**config.mk**
```make
export PLATFORM = ihp-sg13g2
export DESIGN_NAME = decoder_scan_ctrl
export DESIGN_NICKNAME = d
export VERILOG_FILES = /design/src/rtl/decoder_scan_pkg.sv /design/src/rtl/scan_next_sel.sv /design/src/rtl/decoder_scan_ctrl.sv
export SDC_FILE = /design/constraint.sdc
export NUM_CORES = 1
export LEC_CHECK = 0
export BUFFER_PORTS_ARGS = -buffer_cell sg13g2_buf_4
export CAP_MARGIN = 20
export CORE_ASPECT_RATIO = 1.2
export CORE_MARGIN = 22
export CORE_UTILIZATION = 55
export CTS_CLUSTER_SIZE = 5
export DETAILED_ROUTE_END_ITERATION = 6
export GPL_ROUTABILITY_DRIVEN = 0
export GPL_TIMING_DRIVEN = 0
export PLACE_DENSITY = 0.87
export SYNTH_ARGS = -nofsm -noshare
export SYNTH_HDL_FRONTEND = slang
export SYNTH_SLANG_ARGS = --single-unit
```
**constraint.sdc**
```tcl
create_clock -name clk -period 1.5 [get_ports clk]
set_input_delay 0.15 -clock clk [delete_from_list [all_inputs] [get_ports clk]]
set_output_delay 0.15 -clock clk [all_outputs]
set_load 0.03 [all_outputs]
```
**src/rtl/decoder_scan_pkg.sv**
```systemverilog
// ---------------------------------------------------------------------------
// decoder_scan_pkg
// Shared definitions for the decoder scan controller: FSM state encoding and
// the select width / output count of the 3-to-8 decoder being driven.
// ---------------------------------------------------------------------------
package decoder_scan_pkg;

    localparam int SEL_W   = 3;
    localparam int NUM_OUT = 8;

    typedef enum logic {
        IDLE = 1'b0,
        SCAN = 1'b1
    } state_e;

endpackage

```
**src/rtl/scan_next_sel.sv**
```systemverilog
// ---------------------------------------------------------------------------
// scan_next_sel
// Combinational search for the next select to visit.
//   cur   [2:0] in  : current select
//   mask  [7:0] in  : mask[i]=1 means index i is skipped
//   wrap        in  : 1 = ignore cur and return the lowest unmasked index
//   nxt   [2:0] out : lowest unmasked index above cur (or overall when wrap=1)
//   found       out : nxt is meaningful
// ---------------------------------------------------------------------------
module scan_next_sel
    import decoder_scan_pkg::*;
(
    input  logic [SEL_W-1:0]   cur,
    input  logic [NUM_OUT-1:0] mask,
    input  logic               wrap,
    output logic [SEL_W-1:0]   nxt,
    output logic               found
);

    // Walk downwards so the last candidate written is the lowest one.
    always_comb begin
        nxt   = '0;
        found = 1'b0;
        for (int i = NUM_OUT - 1; i >= 0; i--) begin
            if (!mask[i] && (wrap || (i > int'(cur)))) begin
                nxt   = i[SEL_W-1:0];
                found = 1'b1;
            end
        end
    end

endmodule

```
**src/rtl/decoder_scan_ctrl.sv**
```systemverilog
// ---------------------------------------------------------------------------
// decoder_scan_ctrl
// Sequences a 3-bit decoder select through the unmasked outputs, holding each
// select for DWELL cycles. Single sweep (with done pulse) or continuous scan.
//   clk, rst_n      in  : clock, async active-low reset
//   start, stop     in  : begin a scan (in IDLE) / abort a scan
//   mode            in  : 0 = single sweep, 1 = continuous (latched at start)
//   mask [7:0]      in  : mask[i]=1 skips Yi (latched at start)
//   A0, A1, A2      out : decoder select, A0 = LSB
//   sel_valid       out : select is stable and meaningful
//   step            out : pulse on the first cycle of each select period
//   busy            out : high while scanning
//   done            out : pulse when a single sweep finishes
// ---------------------------------------------------------------------------
module decoder_scan_ctrl
    import decoder_scan_pkg::*;
#(
    parameter int DWELL   = 4,
    parameter int DWELL_W = 16
) (
    input  logic         clk,
    input  logic         rst_n,
    input  logic         start,
    input  logic         stop,
    input  logic         mode,
    input  logic [7:0]   mask,
    output logic         A0,
    output logic         A1,
    output logic         A2,
    output logic         sel_valid,
    output logic         step,
    output logic         busy,
    output logic         done
);

    localparam logic [DWELL_W-1:0] DWELL_M1 = DWELL_W'(DWELL - 1);

    state_e               state_q, state_d;
    logic [SEL_W-1:0]     sel_q, sel_d;
    logic                 valid_q, valid_d;
    logic                 step_q, step_d;
    logic                 busy_q, busy_d;
    logic                 done_q, done_d;
    logic [DWELL_W-1:0]   cnt_q, cnt_d;
    logic                 mode_q, mode_d;
    logic [NUM_OUT-1:0]   mask_q, mask_d;

    logic [SEL_W-1:0]     above_sel, lowest_sel;
    logic                 above_found, lowest_found;
    logic [NUM_OUT-1:0]   lowest_mask;

    // At start the live mask decides the first select; afterwards the latched one.
    assign lowest_mask = (state_q == IDLE) ? mask : mask_q;

    scan_next_sel u_above (
        .cur   (sel_q),
        .mask  (mask_q),
        .wrap  (1'b0),
        .nxt   (above_sel),
        .found (above_found)
    );

    scan_next_sel u_lowest (
        .cur   (sel_q),
        .mask  (lowest_mask),
        .wrap  (1'b1),
        .nxt   (lowest_sel),
        .found (lowest_found)
    );

    always_comb begin
        state_d = state_q;
        sel_d   = sel_q;
        valid_d = valid_q;
        step_d  = 1'b0;
        busy_d  = busy_q;
        done_d  = 1'b0;
        cnt_d   = cnt_q;
        mode_d  = mode_q;
        mask_d  = mask_q;

        case (state_q)
            IDLE: begin
                valid_d = 1'b0;
                busy_d  = 1'b0;
                if (start && !stop) begin
                    mode_d = mode;
                    mask_d = mask;
                    if (!lowest_found) begin
                        // Everything masked: nothing to scan, report completion.
                        done_d = 1'b1;
                    end else begin
                        state_d = SCAN;
                        sel_d   = lowest_sel;
                        valid_d = 1'b1;
                        busy_d  = 1'b1;
                        step_d  = 1'b1;
                        cnt_d   = DWELL_M1;
                    end
                end
            end
            SCAN: begin
                if (stop) begin
                    state_d = IDLE;
                    valid_d = 1'b0;
                    busy_d  = 1'b0;
                end else if (cnt_q != '0) begin
                    cnt_d = cnt_q - 1'b1;
                end else if (above_found) begin
                    sel_d  = above_sel;
                    cnt_d  = DWELL_M1;
                    step_d = 1'b1;
                end else if (mode_q) begin
                    // With a single unmasked index this reloads the same select.
                    sel_d  = lowest_sel;
                    cnt_d  = DWELL_M1;
                    step_d = 1'b1;
                end else begin
                    state_d = IDLE;
                    valid_d = 1'b0;
                    busy_d  = 1'b0;
                    done_d  = 1'b1;
                end
            end
            default: state_d = IDLE;
        endcase
    end

    always_ff @(posedge clk or negedge rst_n) begin
        if (!rst_n) begin
            state_q <= IDLE;
            sel_q   <= '0;
            valid_q <= 1'b0;
            step_q  <= 1'b0;
            busy_q  <= 1'b0;
            done_q  <= 1'b0;
            cnt_q   <= '0;
            mode_q  <= 1'b0;
            mask_q  <= '0;
        end else begin
            state_q <= state_d;
            sel_q   <= sel_d;
            valid_q <= valid_d;
            step_q  <= step_d;
            busy_q  <= busy_d;
            done_q  <= done_d;
            cnt_q   <= cnt_d;
            mode_q  <= mode_d;
            mask_q  <= mask_d;
        end
    end

    assign A0        = sel_q[0];
    assign A1        = sel_q[1];
    assign A2        = sel_q[2];
    assign sel_valid = valid_q;
    assign step      = step_q;
    assign busy      = busy_q;
    assign done      = done_q;

endmodule

```
# Word level (Yosys, flattened, before mapping)
# Index checks and enable logic that the tools add are counted.
# word_totals
ff_bits	32
word_cells	114
# op_classes
addsub	1
n_lt_le_gt_ge	7
n_eq_ne	9
mux	67
n_bitwise	1
n_reduce_logical	21
# op_table
cell	n
$mux 16	6
$mux 3	21
$mux 1	33
$pmux 16 s2	1
$reduce_bool 16->1	1
$sub 16x1->16 const B	1
$gt 3x3->1 const A	4
$ne 3x3->1 const B	3
$logic_and 1x1->1	8
$logic_not 1->1	8
$mux 8	1
$pmux 1 s2	4
$gt 2x3->1 const A	2
$ne 2x2->1 const B	3
$pmux 3 s2	1
$reduce_and 5->1	1
$ne 4x1->1 const B	1
$reduce_and 4->1	1
$gt 1x3->1 const A	1
$ne 3x1->1 const B	1
$reduce_and 3->1	1
$ne 2x1->1 const B	1
$reduce_and 2->1	1
$not 1->1	1

# Longest topological paths before layout
# Gate-level depths: netlist of run 1.
# logic_depth
depth_word	14
depth_mapped	10
ltp_nobuf	6

# Cells and area by module
# A second synthesis of run 1 with hierarchy kept.
# hier_totals
hier_cells	256
area_unflattened_um2	3871.8
# by_module_without_submodules
module	instances	cells_each	area_per_inst_um2	seq_area_each_um2
decoder_scan_ctrl	1	171	3055.4	1567.6
scan_next_sel at u_lowest	1	43	415.5	0.0
scan_next_sel at u_above	1	42	400.9	0.0

# Least setup slack after synthesis of run 1
# Ideal clock, no wire load.
# synth_timing
path_type	register -> register
from	register sel_q[1]
to	register cnt_q[0]
setup_ns	0.118
t_arrival_ns	1.256
required_ns	1.382
setup_slack_ns	0.126
path_stages_with_launch	9
n_path_buf	3
path_cell_list	dfrbpq_1 > buf_4 > nor3_1 > nor4_2 > and4_1 > a22oi_1 > buf_4 > buf_4 > mux2_1
# synth_via
elab_chain_len	13
elab_cells_between_ends	27
cone_classes	7 x order compare; 1 x eq/ne; 11 x mux; 8 x reduce/logical
# synth_rtl
element	line_no	text
start, declared	decoder_scan_ctrl.sv:39	logic [SEL_W-1:0] sel_q, sel_d;
start signal, assigned	decoder_scan_ctrl.sv:142	sel_q <= sel_d;
$gt 3x3->1	scan_next_sel.sv:25	if (!mask[i] && (wrap || (i > int'(cur)))) begin
$logic_and 1x1->1	scan_next_sel.sv:25	
$mux 1 (6 in a row)	scan_next_sel.sv:25	
$mux 1 (*)	scan_next_sel.sv:25	
$mux 16	decoder_scan_ctrl.sv:109	end else if (above_found) begin
$mux 16	decoder_scan_ctrl.sv:107	end else if (cnt_q != '0) begin
$mux 16	decoder_scan_ctrl.sv:103	if (stop) begin
$pmux 16 s2	decoder_scan_ctrl.sv:82	case (state_q)
end signal, assigned	decoder_scan_ctrl.sv:147	cnt_q <= cnt_d;
end, declared	decoder_scan_ctrl.sv:44	logic [DWELL_W-1:0] cnt_q, cnt_d;
# Mark *: on every way between the ends. The rest lies on a longest branch, timed or not. The select of a mux whose other input is x is not followed.
# A chain may end at the register's enable or synchronous reset.

# Worst setup path after layout of run 1
# layout_timing
from	register sel_q[1]
to	register cnt_q[10]
# Same word-level chain as after synthesis.

==> results of run 1 <==
==> metal layers <==
metal   GRT usage, %  share of wire, %  up-vias
Metal2          16.5                51      796
Metal4         0.187               7.3        3
Metal1             -                 -      891
Metal5             0              0.21        -
Metal3          8.52                41       82
==> worst max-delay path, stage by stage (launching register included) <==
cell,delay (ps)
dfrbpq_2,220
buf_8,90
a22oi_1,80
buf_1,90
nor4_2,180
and4_1,200
a22oi_1,90
buf_4,90
buf_4,70
buf_4,90
nand2_1,40
a21o_1,100
==> cell type report <==
cell class / count / area (um^2)
clock buffer: 9 / 131
buffer: 10 / 107
timing repair buffer: 48 / 533
sequential: 32 / 1570
fill: 317 / 1860
multi-input combinational: 160 / 1690
inverter: 9 / 50.8
==> worst max-delay path by stage <==
stage | from | endpoint | cells after the start
after floorplan | sel_q[1] | cnt_q[0] | 8
after global placement | cnt_q[0] | sel_q[2] | 8
after detailed placement | sel_q[1] | cnt_q[7] | 11
after CTS | sel_q[2] | sel_q[1] | 16
after global routing | sel_q[1] | cnt_q[11] | 11
final | sel_q[1] | cnt_q[10] | 11
==> through the flow <==
stage          hold slack [ps]  total power [uW]
5_1_grt                   91.6              2780
3_3_place_gp               258              2090
6_report                   102              2670
2_1_floorplan              244              1910
4_1_cts                   93.8              2630
3_5_place_dp               261              2140
==> power by group through the flow <==
stage / clock network (uW) / registers, uW / logic (uW)
2_1_floorplan: 0 / 1480 / 431
3_3_place_gp: 0 / 1460 / 625
3_5_place_dp: 0 / 1450 / 685
4_1_cts: 421 / 1440 / 772
5_1_grt: 443 / 1460 / 875
6_report: 412 / 1450 / 807
==> state kept, by name, summed over array words and instances (netlist names) <==
register,count
busy,1
done,1
state_q,1
step,1
mode_q,1
sel_q,3
mask_q,8
cnt_q,16
==> kinds of logic (layout without fill, tap and decap cells) <==
group           Yosys count  after routing  share of synthesized area [%]
mux                      15             15                           7.99
simple gates             95             95                           25.7
compound gates           50             50                           15.0
flops                    32             32                           46.0
buf+inv                  21             76                           5.27
==> cell usage in the layout, fill, tap and decap left out, types with 6 or more instances in the layout <==
master	count
inv_1	8
nand3_1	8
nor2_1	16
a22oi_1	7
buf_1	25
dfrbpq_1	29
nor2b_1	7
a21oi_1	9
mux2_1	15
buf_2	7
nand2b_1	6
buf_4	33
nand2_1	21
a21o_1	8
o21ai_1	23
==> synth_stat cells (all sizes together), types with 8 or more instances <==
library cell	n
a21oi	9
nor3	9
dfrbpq	32
a21o	8
nand2	22
o21ai	23
nor2b	8
inv	9
buf	12
nand3	8
mux2	15
nor2	17
==> what timing repair did <==
item	4_1_cts	5_1_grt
pin swaps	4	9
setup endpoints to repair	19	18
resized for setup	10	12
setup buffers	17	6
==> impl_metrics.yaml, run 1 <==
sta:
  rsz0062_at_grt: "true"
  slew_headroom_pct: 90.9
  tightest_slew_ps: 228
  final.setup_skew_ps: 5.78
  slew_violations: 0
  maxClockFrequency_mhz: 682
  tns_ps: 0
  fanout_violations: 0
  hold_viol_final: 0
  setup_viol: 0
  fin_crit_sh_pct: 97.7
  layout_setup_ws_ps: 33.9
  period_needed_ps: 1470
logic_synthesis:
  syn-instance-count: 213
  synth_nets: 226
  yosys.area.top_type_share_pct: 46.0
  synth_seq_cells: 32
  synth_top_area_cell: "dfrbpq_1"
  yosys-top-cells-area: "dfrbpq_1 (46%), mux2_1 (8.0%), o21ai_1 (6.1%)"
  syn_area_um2: 3410
  ys_seq_area_share_pct: 46.0
  synth.distinct_cells: 28
  yosys_warnings: 1
  synth_ff_type: "dfrbpq_1"
  avgSynthCellArea_um2: 16.0
detailed_routing:
  wire_per_inst_um: 24.5
  routed_wl_mm: 6.56
  ant_nets: 0
  wl_metal3_mm: 2.70
  post_drt_via_cell_ratio: 6.61
  vias: 1772
  drtPass1Iterations: 4
  drtIter0Drc: 83
  wl_metal4_um: 476
  wirelength_metal2_mm: 3.36
  drc: 0
setup_path:
  rrSetupSlack_ps: 30
  criticalPathCategory: "reg2reg"
  worstReg2RegStart: "sel_q[1]"
  r2r_cells: 11
  reg2reg_to: "cnt_q[10]"
  path_max_fanout: 8
  crit_required_ps: 1590
  cp-start-kind: "flip-flop"
  arrival_ps: 1560
  crit_path_end_kind: "flip-flop"
floorplanning:
  die_area_um2: 15100
  taps: 0
  core_area_um2: 5950
  die_y_um: 130
  start_util_pct: 57.3
  rows: 22
  ios: 20
  die_width_um: 116
pwr:
  p_int_uw: 1960
  power_density_nw_per_um2: 653
  power_frac_seq_pct: 54.4
  switchingPower_uw: 707
  irDropWorstVdd_mv: 6.50
  p_sw_share_pct: 26.5
  clkPwrFrac_pct: 15.4
  comb_power_share_pct: 30.2
  p_leak_uw: 0.135
min_path:
  hold_start: "mask[5]"
  hold_path_class: "in2reg"
  hold_end: "mask_q[5]"
  holdPathStages: 3
finish:
  nets: 283
  syn2layout_area_growth_pct: 20.0
  instances_no_fill: 268
  layout-drive-gt1-share_pct: 20.1
  n_antenna_cell: 0
  fin_area_um2: 4090
  post-route-util_pct: 68.7
clock_network:
  cts-buffers-inserted: 9
  clockBufferDepth: 2
  clkLatencyLatePin_ps: 210
  clkTransAtPathRegs_ps: 40
  cts_tree: "built"
  cts_hold_buffers: 0
  clockRootBuffer: "buf_4"
  cts_sinks: 32
  cts.htree.levels: 3
grt:
  overflow: 0
  grt_max_degree: 9
  antenna_found_initial: 0
  track_usage_pct: 6.03
  grt_pass1_vias: 1666
  grt_pass1_wl_mm: 10.3
placed_design:
  portBuffers: 19
  placed_area_um2: 3770
  post-place-ws_ps: -259
  hpwl_mm: 4.81
  place_inst: 244
job:
  drv_cap: 0
status:
  run_status: "finished clean"
Note: power is estimated with default switching activity, not from simulation.
==> run 2: changes to the inputs <==
GPL_ROUTABILITY_DRIVEN = 1   (was 0)
PLACE_DENSITY = not set   (was 0.87)
PLACE_DENSITY_LB_ADDON = 0.3   (was not set)
==> run 2 against run 1 <==
Against the previous run:
- cell count is 3.7% higher
- utilization is 1.1 points higher
- design area is 1.6% higher
- count of clock-buffer cells in the layout stayed put
- via count is 3.5% lower
- clock power hardly changed
- critical path type unchanged
- critical path depth is 4 lower
- clock skew is 2.5 ps lower
- power is 0.89% lower
- hold slack worse by 5.0 ps
- highest routed layer is now Metal4
- register-to-register slack better by 20 ps
==> impl_metrics.yaml, run 2 (synthesis results as in run 1) <==
status:
  run_status: "finished clean"
setup_path:
  cp_slowest_cell: "or4_1"
  cp_num_buf_inv: 2
  cp-start-kind: "flip-flop"
  crit_path_end_kind: "flip-flop"
  cp_top_family: "simple AND/OR/NAND/NOR gates"
  worstReg2RegStart: "cnt_q[6]"
  crit_required_ps: 1600
  worst_path_largest_cell_delay_ps: 220
  path_max_fanout: 6
  crit_top_cell: "or4_1"
  rrSetupSlack_ps: 60
  criticalPathCategory: "reg2reg"
  worstPathCellList: "or4_1 > or4_1 > buf_8 > or2_1 > a221oi_1 > buf_2 > mux2_1"
  reg2reg_to: "sel_q[2]"
  r2r_cells: 7
  path_depth: 7
  arrival_ps: 1540
sta:
  maxClockFrequency_mhz: 693
  setup_viol: 0
  fin_crit_sh_pct: 96.1
  fanout_violations: 0
  slew_violations: 0
  period_needed_ps: 1440
  tightest_slew_ps: 218
  hold_viol_final: 0
  slew_headroom_pct: 91.3
  hold_ws_ps: 97.0
  tns_ps: 0
  final.setup_skew_ps: 3.27
finish:
  layout-drive-gt1-share_pct: 19.1
  instances_no_fill: 278
  syn2layout_area_growth_pct: 21.9
  final_common_cell: "buf_4"
  top_register: "cnt_q"
  reg_top3: "cnt_q: 16 flops, mask_q: 8 flops, sel_q: 3 flops"
  largest_reg_flops: 16
  multiInputGateArea_um2: 1670
  n_antenna_cell: 0
  mostFrequentLayoutCells: "buf_4 (35), buf_1 (34), dfrbpq_1 (28)"
  fin_area_um2: 4150
  n_fill_cell: 302
  nets: 293
  regArea_um2: 1570
floorplanning:
  taps: 0
  rows: 22
  die_width_um: 116
  start_util_pct: 57.3
  die_area_um2: 15100
  core_area_um2: 5950
  die_y_um: 130
  ios: 20
detailed_routing:
  wire_per_inst_um: 22.2
  ant_nets: 0
  vias: 1710
  post_drt_via_cell_ratio: 6.15
  drtPass1Iterations: 4
  drc: 0
  routed_wl_mm: 6.17
  drtIter0Drc: 91
min_path:
  hold_path_class: "in2reg"
  hold_start: "mode"
  hold_end: "mode_q"
  holdPathStages: 3
pwr:
  power_density_nw_per_um2: 637
  p_leak_uw: 0.134
  irDropWorstVdd_mv: 6.55
clock_network:
  clkLatencyLatePin_ps: 220
  cts_tree: "built"
  clockBufferDepth: 2
  clockRootBuffer: "buf_4"
  cts_hold_buffers: 0
  cts.htree.levels: 3
  clkTransAtPathRegs_ps: 40
  cts-buffers-inserted: 9
  cts_sinks: 32
grt:
  antenna_found_initial: 0
  grt_max_degree: 9
  grt_pass1_vias: 1591
  grt_pass1_wl_mm: 9.62
  track_usage_pct: 5.76
  overflow: 0
placed_design:
  routabilityCongestion: 0.482
  placed_area_um2: 3770
  portBuffers: 19
  place_inst: 244
  hpwl_mm: 4.59
job:
  drv_cap: 0
-- run 2: cell count changes in the layout (fill, tap and decap cells not counted), moves of 2 or more --
cell and delta:
buf_1 +9, buf_4 +2, nor3_1 +3, nor3_2 -3
-- run 2: worst max-delay path by stage --
stage / start / end / slack (ps)
after CTS: sel_q[2] / cnt_q[2] / 2
final: cnt_q[6] / sel_q[2] / 60
after detailed placement: sel_q[1] / cnt_q[0] / -260
after global routing: cnt_q[6] / sel_q[0] / -3
after global placement: cnt_q[0] / sel_q[2] / 20
after floorplan: sel_q[1] / cnt_q[0] / 130
-- run 2: where the power goes --
group | total [uW] | switching (uW) | internal (uW)
clock | 409 | 190 | 219
sequential | 1440 | 80.0 | 1360
combinational | 798 | 404 | 393
total | 2650 | 675 | 1970
-- run 2: layer usage --
metal   GRT usage [%]  vias to the layer above  wire length [um]
Metal5              0                        -                 0
Metal4              0                        0               386
Metal3           8.03                       61              2510
Metal2           16.0                      734              3280
Metal1              -                      915                 -
-- run 2: final cells by class --
type	count	share of cell area (%)
timing repair buffer	57	14.5
inverter	9	1.22
buffer	11	3.01
clock buffer	9	3.14
sequential	32	37.9
multi-input combinational	160	40.3
-- run 2: per-stage QoR --
step	util, %	total power (uW)	worst slack, ps
finish	69.9	2650	57.9
global route	69.9	2770	-3.19
CTS	67.5	2590	1.75
detailed placement	63.4	2130	-259
global placement	61.9	2090	25.0
floorplan	-	1910	126
-- run 2: worst min-delay path: stages --
cell and delay, ps:
buf_4 60, nand2_1 30, o21ai_1 40
-- run 2: timing repair --
| item | CTS | global route |
|---|---|---|
| gates cloned | 0 | 0 |
| resized for setup | 10 | 10 |
| endpoints found under the setup margin | 17 | 20 |
| pin swaps | 4 | 11 |
| setup buffers | 11 | 17 |
